`config.mk`:
```
export PLATFORM = ihp-sg13g2
export DESIGN_NAME = mem_port_arbiter
export DESIGN_NICKNAME = d
export VERILOG_FILES = /design/src/rtl/mem_port_arbiter.sv
export SDC_FILE = /design/constraint.sdc
export NUM_CORES = 1
export LEC_CHECK = 0
export BUFFER_PORTS_ARGS = -buffer_cell sg13g2_buf_2
export CORE_ASPECT_RATIO = 1.1
export CORE_MARGIN = 24
export CORE_UTILIZATION = 54
export DETAILED_ROUTE_END_ITERATION = 8
export HOLD_SLACK_MARGIN = 0.12
export PLACE_DENSITY_LB_ADDON = 0.15
export RECOVER_POWER = 100
export SYNTH_ARGS = -nofsm -noshare
export SYNTH_HDL_FRONTEND = slang
export SYNTH_SLANG_ARGS = --single-unit
```
`constraint.sdc`:
```
create_clock -name clk -period 2.15 [get_ports clk]
set_input_delay 0.3225 -clock clk [delete_from_list [all_inputs] [get_ports clk]]
set_output_delay 0.3225 -clock clk [all_outputs]
set_load 0.02 [all_outputs]
```
`src/rtl/mem_port_arbiter.sv`:
```
// Two-requester (instruction fetch / data) arbiter sharing one memory port.
// Fair round-robin on ties, with an abort after TIMEOUT unacknowledged BUSY cycles.
module mem_port_arbiter #(
    parameter int ADDR_W  = 32,
    parameter int DATA_W  = 32,
    parameter int TIMEOUT = 15
) (
    input  logic              clk,
    input  logic              rst,
    input  logic              i_req,
    input  logic [ADDR_W-1:0] i_addr,
    output logic [DATA_W-1:0] i_rdata,
    output logic              i_ack,
    output logic              i_err,
    input  logic              d_req,
    input  logic              d_we,
    input  logic [ADDR_W-1:0] d_addr,
    input  logic [DATA_W-1:0] d_wdata,
    output logic [DATA_W-1:0] d_rdata,
    output logic              d_ack,
    output logic              d_err,
    output logic              mem_req,
    output logic              mem_we,
    output logic [ADDR_W-1:0] mem_addr,
    output logic [DATA_W-1:0] mem_wdata,
    input  logic [DATA_W-1:0] mem_rdata,
    input  logic              mem_ack,
    output logic [1:0]        o_dbg_state
);

    // Handshake: a requester raises req with addr/we/wdata stable and holds them
    // until its one-cycle ack; err and rdata are valid while that ack is high.
    // mem_ack is honoured only while mem_req is high.
    typedef enum logic [1:0] {
        ST_IDLE = 2'd0,
        ST_BUSY = 2'd1,
        ST_DONE = 2'd2
    } state_t;

    localparam logic [7:0] LP_LAST = 8'(TIMEOUT - 1);

    state_t              r_state;
    state_t              w_next;
    logic                r_last_d;
    logic                r_gnt_d;
    logic [7:0]          r_cnt;
    logic                r_mem_req;
    logic                r_mem_we;
    logic [ADDR_W-1:0]   r_mem_addr;
    logic [DATA_W-1:0]   r_mem_wdata;
    logic [DATA_W-1:0]   r_i_rdata;
    logic [DATA_W-1:0]   r_d_rdata;
    logic                r_i_ack;
    logic                r_d_ack;
    logic                r_i_err;
    logic                r_d_err;
    logic                w_grant;
    logic                w_pick_d;
    logic                w_hit;
    logic                w_expire;

    always_ff @(posedge clk or negedge rst) begin
        if (!rst) begin
            r_state <= ST_IDLE;
        end else begin
            r_state <= w_next;
        end
    end

    always_comb begin
        w_next = r_state;
        case (r_state)
            ST_IDLE: if (w_grant) w_next = ST_BUSY;
            ST_BUSY: if (w_hit || w_expire) w_next = ST_DONE;
            ST_DONE: w_next = ST_IDLE;
            default: w_next = ST_IDLE;
        endcase
    end

    // On a tie, D wins unless D was the previous grantee.
    always_comb begin
        w_grant  = 1'b0;
        w_pick_d = 1'b0;
        w_hit    = 1'b0;
        w_expire = 1'b0;
        case (r_state)
            ST_IDLE: begin
                w_grant  = i_req | d_req;
                w_pick_d = d_req & (~i_req | ~r_last_d);
            end
            ST_BUSY: begin
                w_hit    = mem_ack;
                w_expire = ~mem_ack & (r_cnt == LP_LAST);
            end
            default: ;
        endcase
    end

    always_ff @(posedge clk or negedge rst) begin
        if (!rst) begin
            r_last_d    <= 1'b0;
            r_gnt_d     <= 1'b0;
            r_cnt       <= '0;
            r_mem_req   <= 1'b0;
            r_mem_we    <= 1'b0;
            r_mem_addr  <= '0;
            r_mem_wdata <= '0;
            r_i_rdata   <= '0;
            r_d_rdata   <= '0;
            r_i_ack     <= 1'b0;
            r_d_ack     <= 1'b0;
            r_i_err     <= 1'b0;
            r_d_err     <= 1'b0;
        end else begin
            r_i_ack <= 1'b0;
            r_d_ack <= 1'b0;
            r_i_err <= 1'b0;
            r_d_err <= 1'b0;
            if (w_grant) begin
                r_mem_req   <= 1'b1;
                r_mem_we    <= w_pick_d & d_we;
                r_mem_addr  <= w_pick_d ? d_addr : i_addr;
                r_mem_wdata <= w_pick_d ? d_wdata : '0;
                r_gnt_d     <= w_pick_d;
                r_last_d    <= w_pick_d;
                r_cnt       <= '0;
            end else if (w_hit || w_expire) begin
                r_mem_req   <= 1'b0;
                r_mem_we    <= 1'b0;
                r_mem_addr  <= '0;
                r_mem_wdata <= '0;
                if (r_gnt_d) begin
                    r_d_ack <= 1'b1;
                    r_d_err <= w_expire;
                    // A completed store leaves the last load value in place.
                    if (w_expire) r_d_rdata <= '0;
                    else if (!r_mem_we) r_d_rdata <= mem_rdata;
                end else begin
                    r_i_ack   <= 1'b1;
                    r_i_err   <= w_expire;
                    r_i_rdata <= w_expire ? '0 : mem_rdata;
                end
            end else if (r_state == ST_BUSY) begin
                r_cnt <= r_cnt + 8'd1;
            end
        end
    end

    assign i_rdata     = r_i_rdata;
    assign i_ack       = r_i_ack;
    assign i_err       = r_i_err;
    assign d_rdata     = r_d_rdata;
    assign d_ack       = r_d_ack;
    assign d_err       = r_d_err;
    assign mem_req     = r_mem_req;
    assign mem_we      = r_mem_we;
    assign mem_addr    = r_mem_addr;
    assign mem_wdata   = r_mem_wdata;
    assign o_dbg_state = r_state;

endmodule
```
==> out/metrics.yaml, run 1 <==
detailed_routing:
  wire_per_inst_um: 28.2
  drt_wl_total_um: 29700
  drtIter0Drc: 300
  wl_metal3_um: 13700
  wirelength_metal2_um: 15300
  avgViaCountPerCell: 5.48
  vias: 5781
  wl_metal4_um: 687
  ant_nets: 0
  dr.pass1.iters: 4
  drc_errors: 0
floorplan:
  io_pins: 270
  tapCellCount: 0
  coreArea_um2: 21200
  dieArea_um2: 38100
  die_height_um: 202
  die_w_um: 188
  row_count: 40
  start_util_pct: 55.3
global_routing:
  grt_pass1_vias: 6242
  gr-total-overflow: 0
  grt_max_degree: 17
  track_usage_pct: 10.2
  grt_pass1_wl_um: 44100
  antenna_found_initial: 0
final_layout:
  nets: 1175
  final_area_um2: 16200
  antennaDiodeCount: 0
  final_core_util_pct: 76.5
  drive_gt1_share_pct: 17.6
  final-instance-count-excl-fill: 1054
  area_growth_syn_to_layout_pct: 38.5
synth:
  synth_seq_cells: 145
  ys.flop_type: "dfrbpq_1"
  yosysUniqueCellTypes: 31
  synth.largest_area_cell: "dfrbpq_1"
  synthCells: 640
  netlist_area_um2: 11700
  synth.most_common_cell: "dfrbpq_1"
  syn-num-nets: 774
  synth_warnings: 1
  syn_area_per_cell_um2: 18.3
  synthTopCellsByCount: "dfrbpq_1, inv_1, nand2_1, o21ai_1, a21o_1"
  seq_area_frac_synth_pct: 60.7
  synth_top_cell_area_share_pct: 60.7
  synth.area.top_cells: "dfrbpq_1, a21o_1, inv_1, o21ai_1, nand2_1"
critical_path:
  crit_type: "flop to flop"
  crit_fanout: 8
  cp-start-kind: "flop"
  arrival_ns: 1.92
  rr_startpoint: "o_dbg_state[0]$_DFFE_PN0P_"
  cp-end-kind: "flop"
  required_ns: 2.38
  cp-startpoint: "o_dbg_state[0]$_DFFE_PN0P_"
clock_tree:
  clk_pin_slew_ns: 0.02
  cts-root-buf: "buf_8"
  clk_latency_ns: 0.36
  clkSinkCount: 145
  clockBufferDepth: 3
  cts_tree: "built"
  numCtsBuffers: 49
  htreeDepth: 5
sta:
  tns_ns: 0
  fmax_mhz: 592
  rsz0062_at_grt: "no"
  holdWs_ns: 0.135
  slew_headroom_pct: 85.8
  tightestPinTransition_ns: 0.356
  worst_clock_skew_ns: 0.00625
  setup_ws_ns: 0.460
  report.final.setup_viol: 0
  drv_slew: 0
  drv_fanout: 1
  period_share_pct: 78.6
  hold_viol_final: 0
  fin_crit_ns: 1.69
placement:
  dpl_worst_slack_ns: 0.656
  dp.cells: 940
  placed_cell_area_um2: 14100
  gp_congestion: 0.634
  dp_hpwl_um: 23300
  portBuffers: 269
power_and_ir_drop:
  power_leakage_nw: 438
  powerDensity_nw_per_um2: 727
  vdd_ir_drop_max_v: 0.00735
  p_total_mw: 11.8
run_status:
  violations: "fanout limit"
  status: "complete, but fails checks"
job:
  max_cap_violations: 0
min_path:
  hp-class: "input pin to flop"
  hold_start: "d_wdata[18]"
[report_power, final]
part	internal [mW]	switching, mW	total [mW]
Sequential	5.27	0.396	5.67
Clock	2.22	0.943	3.17
Combinational	1.08	1.87	2.95
Total	8.57	3.21	11.8
[final cells by class]
type,instances,area (um^2)
fill,931,4980
timing repair buffer,390,3520
multi-input combinational,323,3280
clock buffer,49,1500
inverter,132,724
sequential,145,7100
clock inverter,15,81.6
[logic make-up (layout without fill, tap and decap cells)]
group,Yosys count,count (layout),share of synthesized area (%)
compound gates,177,177,17.4
buf+inv,172,586,11.2
flops,145,145,60.7
simple gates,142,142,10.2
xor+xnor,4,4,0.496
[layout by cell type, fill, tap and decap left out, drive strengths merged]
cell type,n
xor2,1
nand3,4
or2,1
a221oi,32
nand2,71
or3,2
nor3,3
a22oi,1
and2,33
nor2,13
nand4,3
a21o,67
and4,1
nand2b,4
nor2b,2
buf,389
a21oi,7
dlygate4sd3,50
o21ai,70
inv,147
xnor2,3
dfrbpq,145
nand3b,2
and3,3
[routing by layer]
| metal | GRT usage (%) | share of wire [%] | up-vias |
|---|---|---|---|
| Metal5 | 0 | 0.017 | - |
| Metal3 | 16.6 | 46 | 99 |
| Metal4 | 0.530 | 2.3 | 2 |
| Metal1 | - | - | 2990 |
| Metal2 | 24.4 | 52 | 2690 |
[timing repair]
item / in CTS / in global routing
hold buffers: 44 / 6
endpoints found under the hold margin: 44 / 6
setup buffers: 0 / 0
resized for setup: 0 / 0
[state kept, by name, indices dropped and copies added, names as in the netlist]
| signal | flops |
|---|---|
| mem_req | 1 |
| d_ack | 1 |
| mem_addr | 32 |
| mem_wdata | 32 |
| d_rdata | 32 |
| i_err | 1 |
| o_dbg_state | 2 |
| i_rdata | 32 |
| r_gnt_d | 1 |
| d_err | 1 |
| r_cnt | 8 |
| i_ack | 1 |
| mem_we | 1 |
[worst max-delay path: stages, from the launching register on]
cell and delay [ns]:
dfrbpq_1 0.21, nor2b_1 0.33, nand2b_1 0.15, a21oi_1 0.31, buf_1 0.25, buf_1 0.21
o21ai_1 0.09
[final timing paths]
| path | depth (start not counted) | slack, ns | endpoint |
|---|---|---|---|
| worst max-delay path | 6 | 0.46 | i_rdata[8]$_DFFE_PN0P_ |
| worst min-delay path | 3 | 0.14 | mem_wdata[18]$_DFFE_PN0P_ |
| worst max register to register | 6 | 0.46 | i_rdata[8]$_DFFE_PN0P_ |
| worst min register to register | 2 | 0.29 | mem_wdata[3]$_DFFE_PN0P_ |
| max in group asynchronous | 4 | 1.04 | i_rdata[14]$_DFFE_PN0P_ |
| min in group asynchronous | 2 | 0.46 | mem_wdata[6]$_DFFE_PN0P_ |
(Power assumes the default switching activity.)
==> inputs of run 2 (changes only) <==
--- a/config.mk
+++ b/config.mk
@@ -8,7 +8,7 @@
 export BUFFER_PORTS_ARGS = -buffer_cell sg13g2_buf_2
 export CORE_ASPECT_RATIO = 1.1
 export CORE_MARGIN = 24
-export CORE_UTILIZATION = 54
+export CORE_UTILIZATION = 45
 export DETAILED_ROUTE_END_ITERATION = 8
 export HOLD_SLACK_MARGIN = 0.12
 export PLACE_DENSITY_LB_ADDON = 0.15
==> constraint.sdc (replaced) <==
create_clock -name clk -period 1.45 [get_ports clk]
set_input_delay 0.2175 -clock clk [delete_from_list [all_inputs] [get_ports clk]]
set_output_delay 0.2175 -clock clk [all_outputs]
set_load 0.02 [all_outputs]
==> run 2 against run 1 <==
Compared with the run above: the flow still finishes with violations (fanout limit); critical endpoint is now mem_addr[26]$_DFFE_PN0P_; utilization shrank 7.8 points; register-to-register slack lost 0.37 ns; combinational power grew 60%; largest power group unchanged; cell area grew 8.3%; critical path type unchanged; die area grew 15%; sequential cell count is the same; cell count grew 7.8%; wire length grew 13%; global-route usage shrank 0.14 points.
==> out/metrics.yaml, run 2 (synthesis results as in run 1) <==
floorplan:
  io_pins: 270  # unchanged
  die_height_um: 217  # was 202 um
  dieArea_um2: 43800  # was 38,100 um^2
  row_count: 44  # was 40
  coreArea_um2: 25500  # was 21,200 um^2
  tapCellCount: 0  # unchanged
  start_util_pct: 45.8  # was 55.3%
  die_w_um: 202  # was 188 um
detailed_routing:
  drtIter0Drc: 351  # was 300
  ant_nets: 0  # unchanged
  drt_wl_total_um: 33400  # was 29,700 um
  wire_per_inst_um: 29.4  # was 28.2 um
  vias: 6282  # was 5,781
  drc_errors: 0  # unchanged
  dr.pass1.iters: 4  # unchanged
  avgViaCountPerCell: 5.53  # was 5.48
placement:
  portBuffers: 269  # unchanged
  dp_hpwl_um: 23800  # was 23,300 um
  gp_congestion: 0.606  # was 0.634
  placed_cell_area_um2: 14300  # was 14,100 um^2
run_status:
  status: "complete, but fails checks"  # unchanged
  violations: "fanout limit"  # unchanged
final_layout:
  antennaDiodeCount: 0  # unchanged
  fillCellCount: 1162  # was 931
  layout_common_cells: "buf_1, inv_1, dfrbpq_1"  # unchanged
  final_common_cell: "buf_1"  # unchanged
  final_area_um2: 17600  # was 16,200 um^2
  drive_gt1_share_pct: 17.7  # was 17.6%
  final_core_util_pct: 68.7  # was 76.5%
  area_growth_syn_to_layout_pct: 49.9  # was 38.5%
  nets: 1257  # was 1,175
clock_tree:
  clk_latency_ns: 0.37  # was 0.36 ns
  clk_pin_slew_ns: 0.03  # was 0.02 ns
  cts-root-buf: "buf_8"  # unchanged
  cts_tree: "built"  # unchanged
  numCtsBuffers: 49  # unchanged
  htreeDepth: 5  # unchanged
  clkSinkCount: 145  # unchanged
  clockBufferDepth: 3  # unchanged
critical_path:
  cp-start-kind: "flop"  # unchanged
  required_ns: 1.70  # was 2.38 ns
  cp_top_family: "buffers and inverters"  # was simple AND/OR/NAND/NOR gates
  r2r_slack_ns: 0.08  # was 0.46 ns
  reg2regPathDepth: 7  # was 6
  cp_slowest_cell: "dlygate4sd3_1"  # was nor2b_1
  crit_top_cell: "buf_2"  # was buf_1
  rr_startpoint: "o_dbg_state[1]$_DFFE_PN0P_"  # was o_dbg_state[0]$_DFFE_PN0P_
  arrival_ns: 1.61  # was 1.92 ns
  crit_fanout: 7  # was 8
  crit_buf_inv: 3  # was 2
  max_stage_delay_ns: 0.41  # was 0.33 ns
  cp-startpoint: "o_dbg_state[1]$_DFFE_PN0P_"  # was o_dbg_state[0]$_DFFE_PN0P_
  cp-end-kind: "flop"  # unchanged
  crit_path_cell_trace: "nor2_2 -> nand2_1 -> buf_2 -> buf_2 -> a221oi_1 -> dlygate4sd3_1 -> a21o_1"  # was nor2b_1 -> nand2b_1 -> a21oi_1 -> buf_1 -> buf_1 -> o21ai_1
  crit_type: "flop to flop"  # unchanged
  timing.rr.end: "mem_addr[26]$_DFFE_PN0P_"  # was i_rdata[8]$_DFFE_PN0P_
power_and_ir_drop:
  powerDensity_nw_per_um2: 1020  # was 727 nW/um^2
  vdd_ir_drop_max_v: 0.0115  # was 0.00735 V
  power_leakage_nw: 661  # was 438 nW
  p_total_mw: 17.8  # was 11.8 mW
sta:
  worst_clock_skew_ns: 0.00956  # was 0.00625 ns
  holdWs_ns: 0.134  # was 0.135 ns
  tns_ns: 0  # unchanged
  fin_crit_ns: 1.37  # was 1.69 ns
  fmax_mhz: 733  # was 592 MHz
  rsz0062_at_grt: "no"  # unchanged
  slew_headroom_pct: 85.6  # was 85.8%
  drv_fanout: 1  # unchanged
  drv_slew: 0  # unchanged
  period_share_pct: 94.1  # was 78.6%
  tightestPinTransition_ns: 0.361  # was 0.356 ns
  report.final.setup_viol: 0  # unchanged
  hold_viol_final: 0  # unchanged
global_routing:
  gr-total-overflow: 0  # unchanged
  grt_max_degree: 17  # unchanged
  grt_pass1_vias: 6717  # was 6,242
  grt_pass1_wl_um: 49900  # was 44,100 um
  track_usage_pct: 10.0  # was 10.2%
  antenna_found_initial: 0  # unchanged
job:
  max_cap_violations: 0  # unchanged
min_path:
  hold_path_end: "d_ack$_DFF_PN0_"  # was mem_wdata[18]$_DFFE_PN0P_
  hold_start: "mem_ack"  # was d_wdata[18]
  hp-class: "input pin to flop"  # unchanged
  hold_depth: 3  # unchanged
==> run 2: worst reg2reg max path, delay by kind of cell, from the launching register on <==
kind	cells	stage delay (ns)
AO/OA/AOI/OAI	2	0.18
AND/OR/NAND/NOR	2	0.19
flip-flops	1	0.21
buffers and inverters	3	0.67
==> run 2: power by group <==
group | total [mW] | internal, mW | switching (mW)
Sequential | 8.42 | 7.82 | 0.599
Clock | 4.69 | 3.30 | 1.39
Combinational | 4.72 | 1.83 | 2.89
Total | 17.8 | 12.9 | 4.88
==> run 2: metal layers <==
layer	vias to the layer above	part of all wire, %	GRT usage [%]	wire, um
Metal2	2942	52	24.8	17300
Metal4	0	3.5	0.377	1160
Metal1	3159	-	-	-
Metal5	-	0	0	0
Metal3	181	45	15.9	14900
==> run 2: worst max path at each step <==
| stage | depth (start not counted) | slack, ns | endpoint |
|---|---|---|---|
| after floorplan | 7 | 0.35 | d_rdata[10]$_DFFE_PN0P_ |
| after detailed placement | 5 | 0.13 | mem_wdata[23]$_DFFE_PN0P_ |
| after CTS | 7 | 0.03 | mem_addr[29]$_DFFE_PN0P_ |
| after global routing | 7 | 0.01 | mem_addr[26]$_DFFE_PN0P_ |
| after global placement | 5 | 0.20 | mem_wdata[16]$_DFFE_PN0P_ |
| final | 7 | 0.08 | mem_addr[26]$_DFFE_PN0P_ |
==> run 2: cell type report <==
class                   count  area, um^2  area share [%]
flip-flops and latches    145        7100            40.5
clock inverters            15        81.6           0.465
inverters                 132         724            4.12
repair buffers            472        4850            27.6
multi-input cells         323        3290            18.7
clock buffers              49        1500            8.57
==> run 2: what timing repair did <==
item	4_1_cts	5_1_grt
endpoints found under the setup margin	0	3
resized for setup	0	4
setup buffers	0	1
hold buffers	120	0
endpoints found under the hold margin	125	0
==> run 2: stage by stage <==
step	setup slack, ns	cells
4_1_cts	0.0280	1135
3_3_place_gp	0.197	951
2_1_floorplan	0.352	640
6_report	0.0849	1136
3_5_place_dp	0.130	951
5_1_grt	0.0116	1136
==> inputs of run 3 (changes only) <==
--- a/config.mk
+++ b/config.mk
@@ -5,11 +5,11 @@
 export SDC_FILE = /design/constraint.sdc
 export NUM_CORES = 1
 export LEC_CHECK = 0
-export BUFFER_PORTS_ARGS = -buffer_cell sg13g2_buf_2
 export CORE_ASPECT_RATIO = 1.1
 export CORE_MARGIN = 24
-export CORE_UTILIZATION = 45
+export CORE_UTILIZATION = 55
 export DETAILED_ROUTE_END_ITERATION = 8
+export DONT_BUFFER_PORTS = 1
 export HOLD_SLACK_MARGIN = 0.12
 export PLACE_DENSITY_LB_ADDON = 0.15
 export RECOVER_POWER = 100
==> run 3 against run 2 <==
Compared with the run above: the flow still finishes with violations (fanout limit); utilization rose by 6.9 points; first-iteration DRC count rose by 18%; clock power barely moved; clock-buffer cell count did not move; critical path depth fell by 1; die area fell by 14%; total power fell by 4.1%; cell area fell by 12%; wire length fell by 2.1%; clock skew fell by 0.0057 ns; largest power group unchanged.
==> out/metrics.yaml, run 3 (synthesis results as in run 1) <==
critical_path:
  cp-start-kind: "flop"  # unchanged
  crit_top_cell: "a21o_1"  # was buf_2
  required_ns: 1.69  # was 1.70 ns
  crit_fanout: 8  # was 7
  cp-startpoint: "r_cnt[1]$_DFFE_PN0P_"  # was o_dbg_state[1]$_DFFE_PN0P_
  cp_slowest_cell: "dfrbpq_1"  # was dlygate4sd3_1
  arrival_ns: 1.62  # was 1.61 ns
  crit_path_cell_trace: "and3_1 -> nand4_1 -> a21o_1 -> buf_4 -> buf_1 -> a21o_1"  # was nor2_2 -> nand2_1 -> buf_2 -> buf_2 -> a221oi_1 -> dlygate4sd3_1 -> a21o_1
  max_stage_delay_ns: 0.22  # was 0.41 ns
  cp-end-kind: "flop"  # unchanged
  crit_type: "flop to flop"  # unchanged
  rr_startpoint: "r_cnt[1]$_DFFE_PN0P_"  # was o_dbg_state[1]$_DFFE_PN0P_
global_routing:
  track_usage_pct: 11.1  # was 10.0%
  antenna_found_initial: 0  # unchanged
  grt_pass1_vias: 5543  # was 6,717
  grt_max_degree: 146  # was 17
  grt_pass1_wl_um: 45000  # was 49,900 um
  gr-total-overflow: 0  # unchanged
power_and_ir_drop:
  p_sw_mw: 4.74  # was 4.88 mW
  vdd_ir_drop_max_v: 0.0296  # was 0.0115 V
  power_leakage_nw: 470  # was 661 nW
  switching_share_pct: 27.7  # was 27.4%
  sequentialPowerShare_pct: 57.1  # was 47.2%
  powerDensity_nw_per_um2: 1110  # was 1020 nW/um^2
  p_clk_share_pct: 27.5  # was 26.3%
  p_int_mw: 12.4  # was 12.9 mW
  p_total_mw: 17.1  # was 17.8 mW
  p_comb_share_pct: 15.4  # was 26.5%
detailed_routing:
  avgViaCountPerCell: 6.48  # was 5.53
  ant_nets: 0  # unchanged
  drc_errors: 0  # unchanged
  wl_metal4_um: 2030  # was 1160 um
  drt_wl_total_um: 32700  # was 33,400 um
  wire_per_inst_um: 38.0  # was 29.4 um
  wirelength_metal2_um: 16700  # was 17,300 um
  top_layer: "Metal5"  # was Metal4
  drtIter0Drc: 415  # was 351
  vias: 5584  # was 6,282
  wl_metal3_um: 14000  # was 14,900 um
  dr.pass1.iters: 4  # unchanged
sta:
  fin_crit_ns: 1.38  # was 1.37 ns
  drv_slew: 0  # unchanged
  period_share_pct: 95.0  # was 94.1%
  holdWs_ns: 0.155  # was 0.134 ns
  tns_ns: 0  # unchanged
  fmax_mhz: 726  # was 733 MHz
  tightestPinTransition_ns: 0.937  # was 0.361 ns
  setup_ws_ns: 0.0723  # was 0.0849 ns
  hold_viol_final: 0  # unchanged
  rsz0062_at_grt: "no"  # unchanged
  worst_clock_skew_ns: 0.00389  # was 0.00956 ns
  slew_headroom_pct: 62.6  # was 85.6%
  report.final.setup_viol: 0  # unchanged
  drv_fanout: 6  # was 1
final_layout:
  drive_gt1_share_pct: 8.00  # was 17.7%
  final_core_util_pct: 75.6  # was 68.7%
  antennaDiodeCount: 0  # unchanged
  nets: 983  # was 1,257
  final-instance-count-excl-fill: 862  # was 1,136
  final_common_cell: "inv_1"  # was buf_1
  area_growth_syn_to_layout_pct: 32.0  # was 49.9%
  final_area_um2: 15500  # was 17,600 um^2
  layout_common_cells: "inv_1, dfrbpq_1, dlygate4sd3_1"  # was buf_1, inv_1, dfrbpq_1
floorplan:
  tapCellCount: 0  # unchanged
  start_util_pct: 57.3  # was 45.8%
  io_pins: 270  # unchanged
  die_w_um: 187  # was 202 um
  coreArea_um2: 20500  # was 25,500 um^2
  row_count: 39  # was 44
  dieArea_um2: 37600  # was 43,800 um^2
  die_height_um: 201  # was 217 um
clock_tree:
  cts_tree: "built"  # unchanged
  numCtsBuffers: 49  # unchanged
  clk_latency_ns: 0.36  # was 0.37 ns
  cts-root-buf: "buf_8"  # unchanged
  clkSinkCount: 145  # unchanged
  clk_pin_slew_ns: 0.03  # about the same
  htreeDepth: 5  # unchanged
  clockBufferDepth: 3  # unchanged
placement:
  gp_congestion: 0.619  # was 0.606
  dp_hpwl_um: 20800  # was 23,800 um
  portBuffers: 0  # was 269
  dp.cells: 653  # was 951
  placed_cell_area_um2: 11600  # was 14,300 um^2
  dpl_worst_slack_ns: 0.0293  # was 0.130 ns
job:
  max_cap_violations: 0  # unchanged
min_path:
  hp-class: "input pin to flop"  # unchanged
  hold_start: "mem_ack"  # unchanged
run_status:
  violations: "fanout limit"  # unchanged
  status: "complete, but fails checks"  # unchanged
[run 3: changes by cell type in the layout (fill, tap and decap cells not counted), moves of 2 or more]
| cell | previous run | this run |
|---|---|---|
| buf_4 | 1 | 3 |
| buf_2 | 137 | 8 |
| dlygate4sd3_1 | 120 | 139 |
| buf_1 | 209 | 47 |
| buf_8 | 38 | 34 |
[run 3: routing by layer]
metal | vias to the layer above | GRT usage (%)
Metal1 | 2629 | -
Metal2 | 2690 | 28.4
Metal3 | 261 | 16.2
Metal4 | 4 | 1.23
Metal5 | - | 0
[run 3: repair_timing]
| action | 4_1_cts | 5_1_grt |
|---|---|---|
| gates resized for setup | 0 | 1 |
| endpoints found under the hold margin | 264 | 54 |
| endpoints found under the setup margin | 0 | 10 |
| hold buffers | 132 | 9 |
| setup buffers | 0 | 4 |
[run 3: worst paths after layout]
path | endpoint | cells after the start | slack (ns)
max | d_rdata[5]$_DFFE_PN0P_ | 6 | 0.07
min | mem_we$_DFFE_PN0P_ | 3 | 0.15
max reg2reg | d_rdata[5]$_DFFE_PN0P_ | 6 | 0.07
min reg2reg | r_cnt[3]$_DFFE_PN0P_ | 1 | 0.32
max in group asynchronous | i_rdata[28]$_DFFE_PN0P_ | 2 | 0.16
min in group asynchronous | mem_addr[2]$_DFFE_PN0P_ | 2 | 0.58
[run 3: critical path: cells and delay by family, from the launching register on]
family	cells	cell delay, ns
AO/OA/AOI/OAI	2	0.37
flip-flops	1	0.22
buffers and inverters	2	0.28
AND/OR/NAND/NOR	2	0.39
[run 3: cell type report]
cell class / count / area, um^2
sequential: 145 / 7100
fill: 739 / 5000
multi-input combinational: 323 / 3290
timing repair buffer: 198 / 2750
clock buffer: 49 / 1500
inverter: 132 / 724
clock inverter: 15 / 81.6
[run 3: power groups by stage]
stage	clock, mW	combinational [mW]	sequential (mW)
floorplan	0	1.89	9.25
global placement	0	2.05	9.81
detailed placement	0	2.19	9.80
CTS	4.71	2.43	9.79
global route	4.91	2.89	9.92
finish	4.70	2.64	9.75
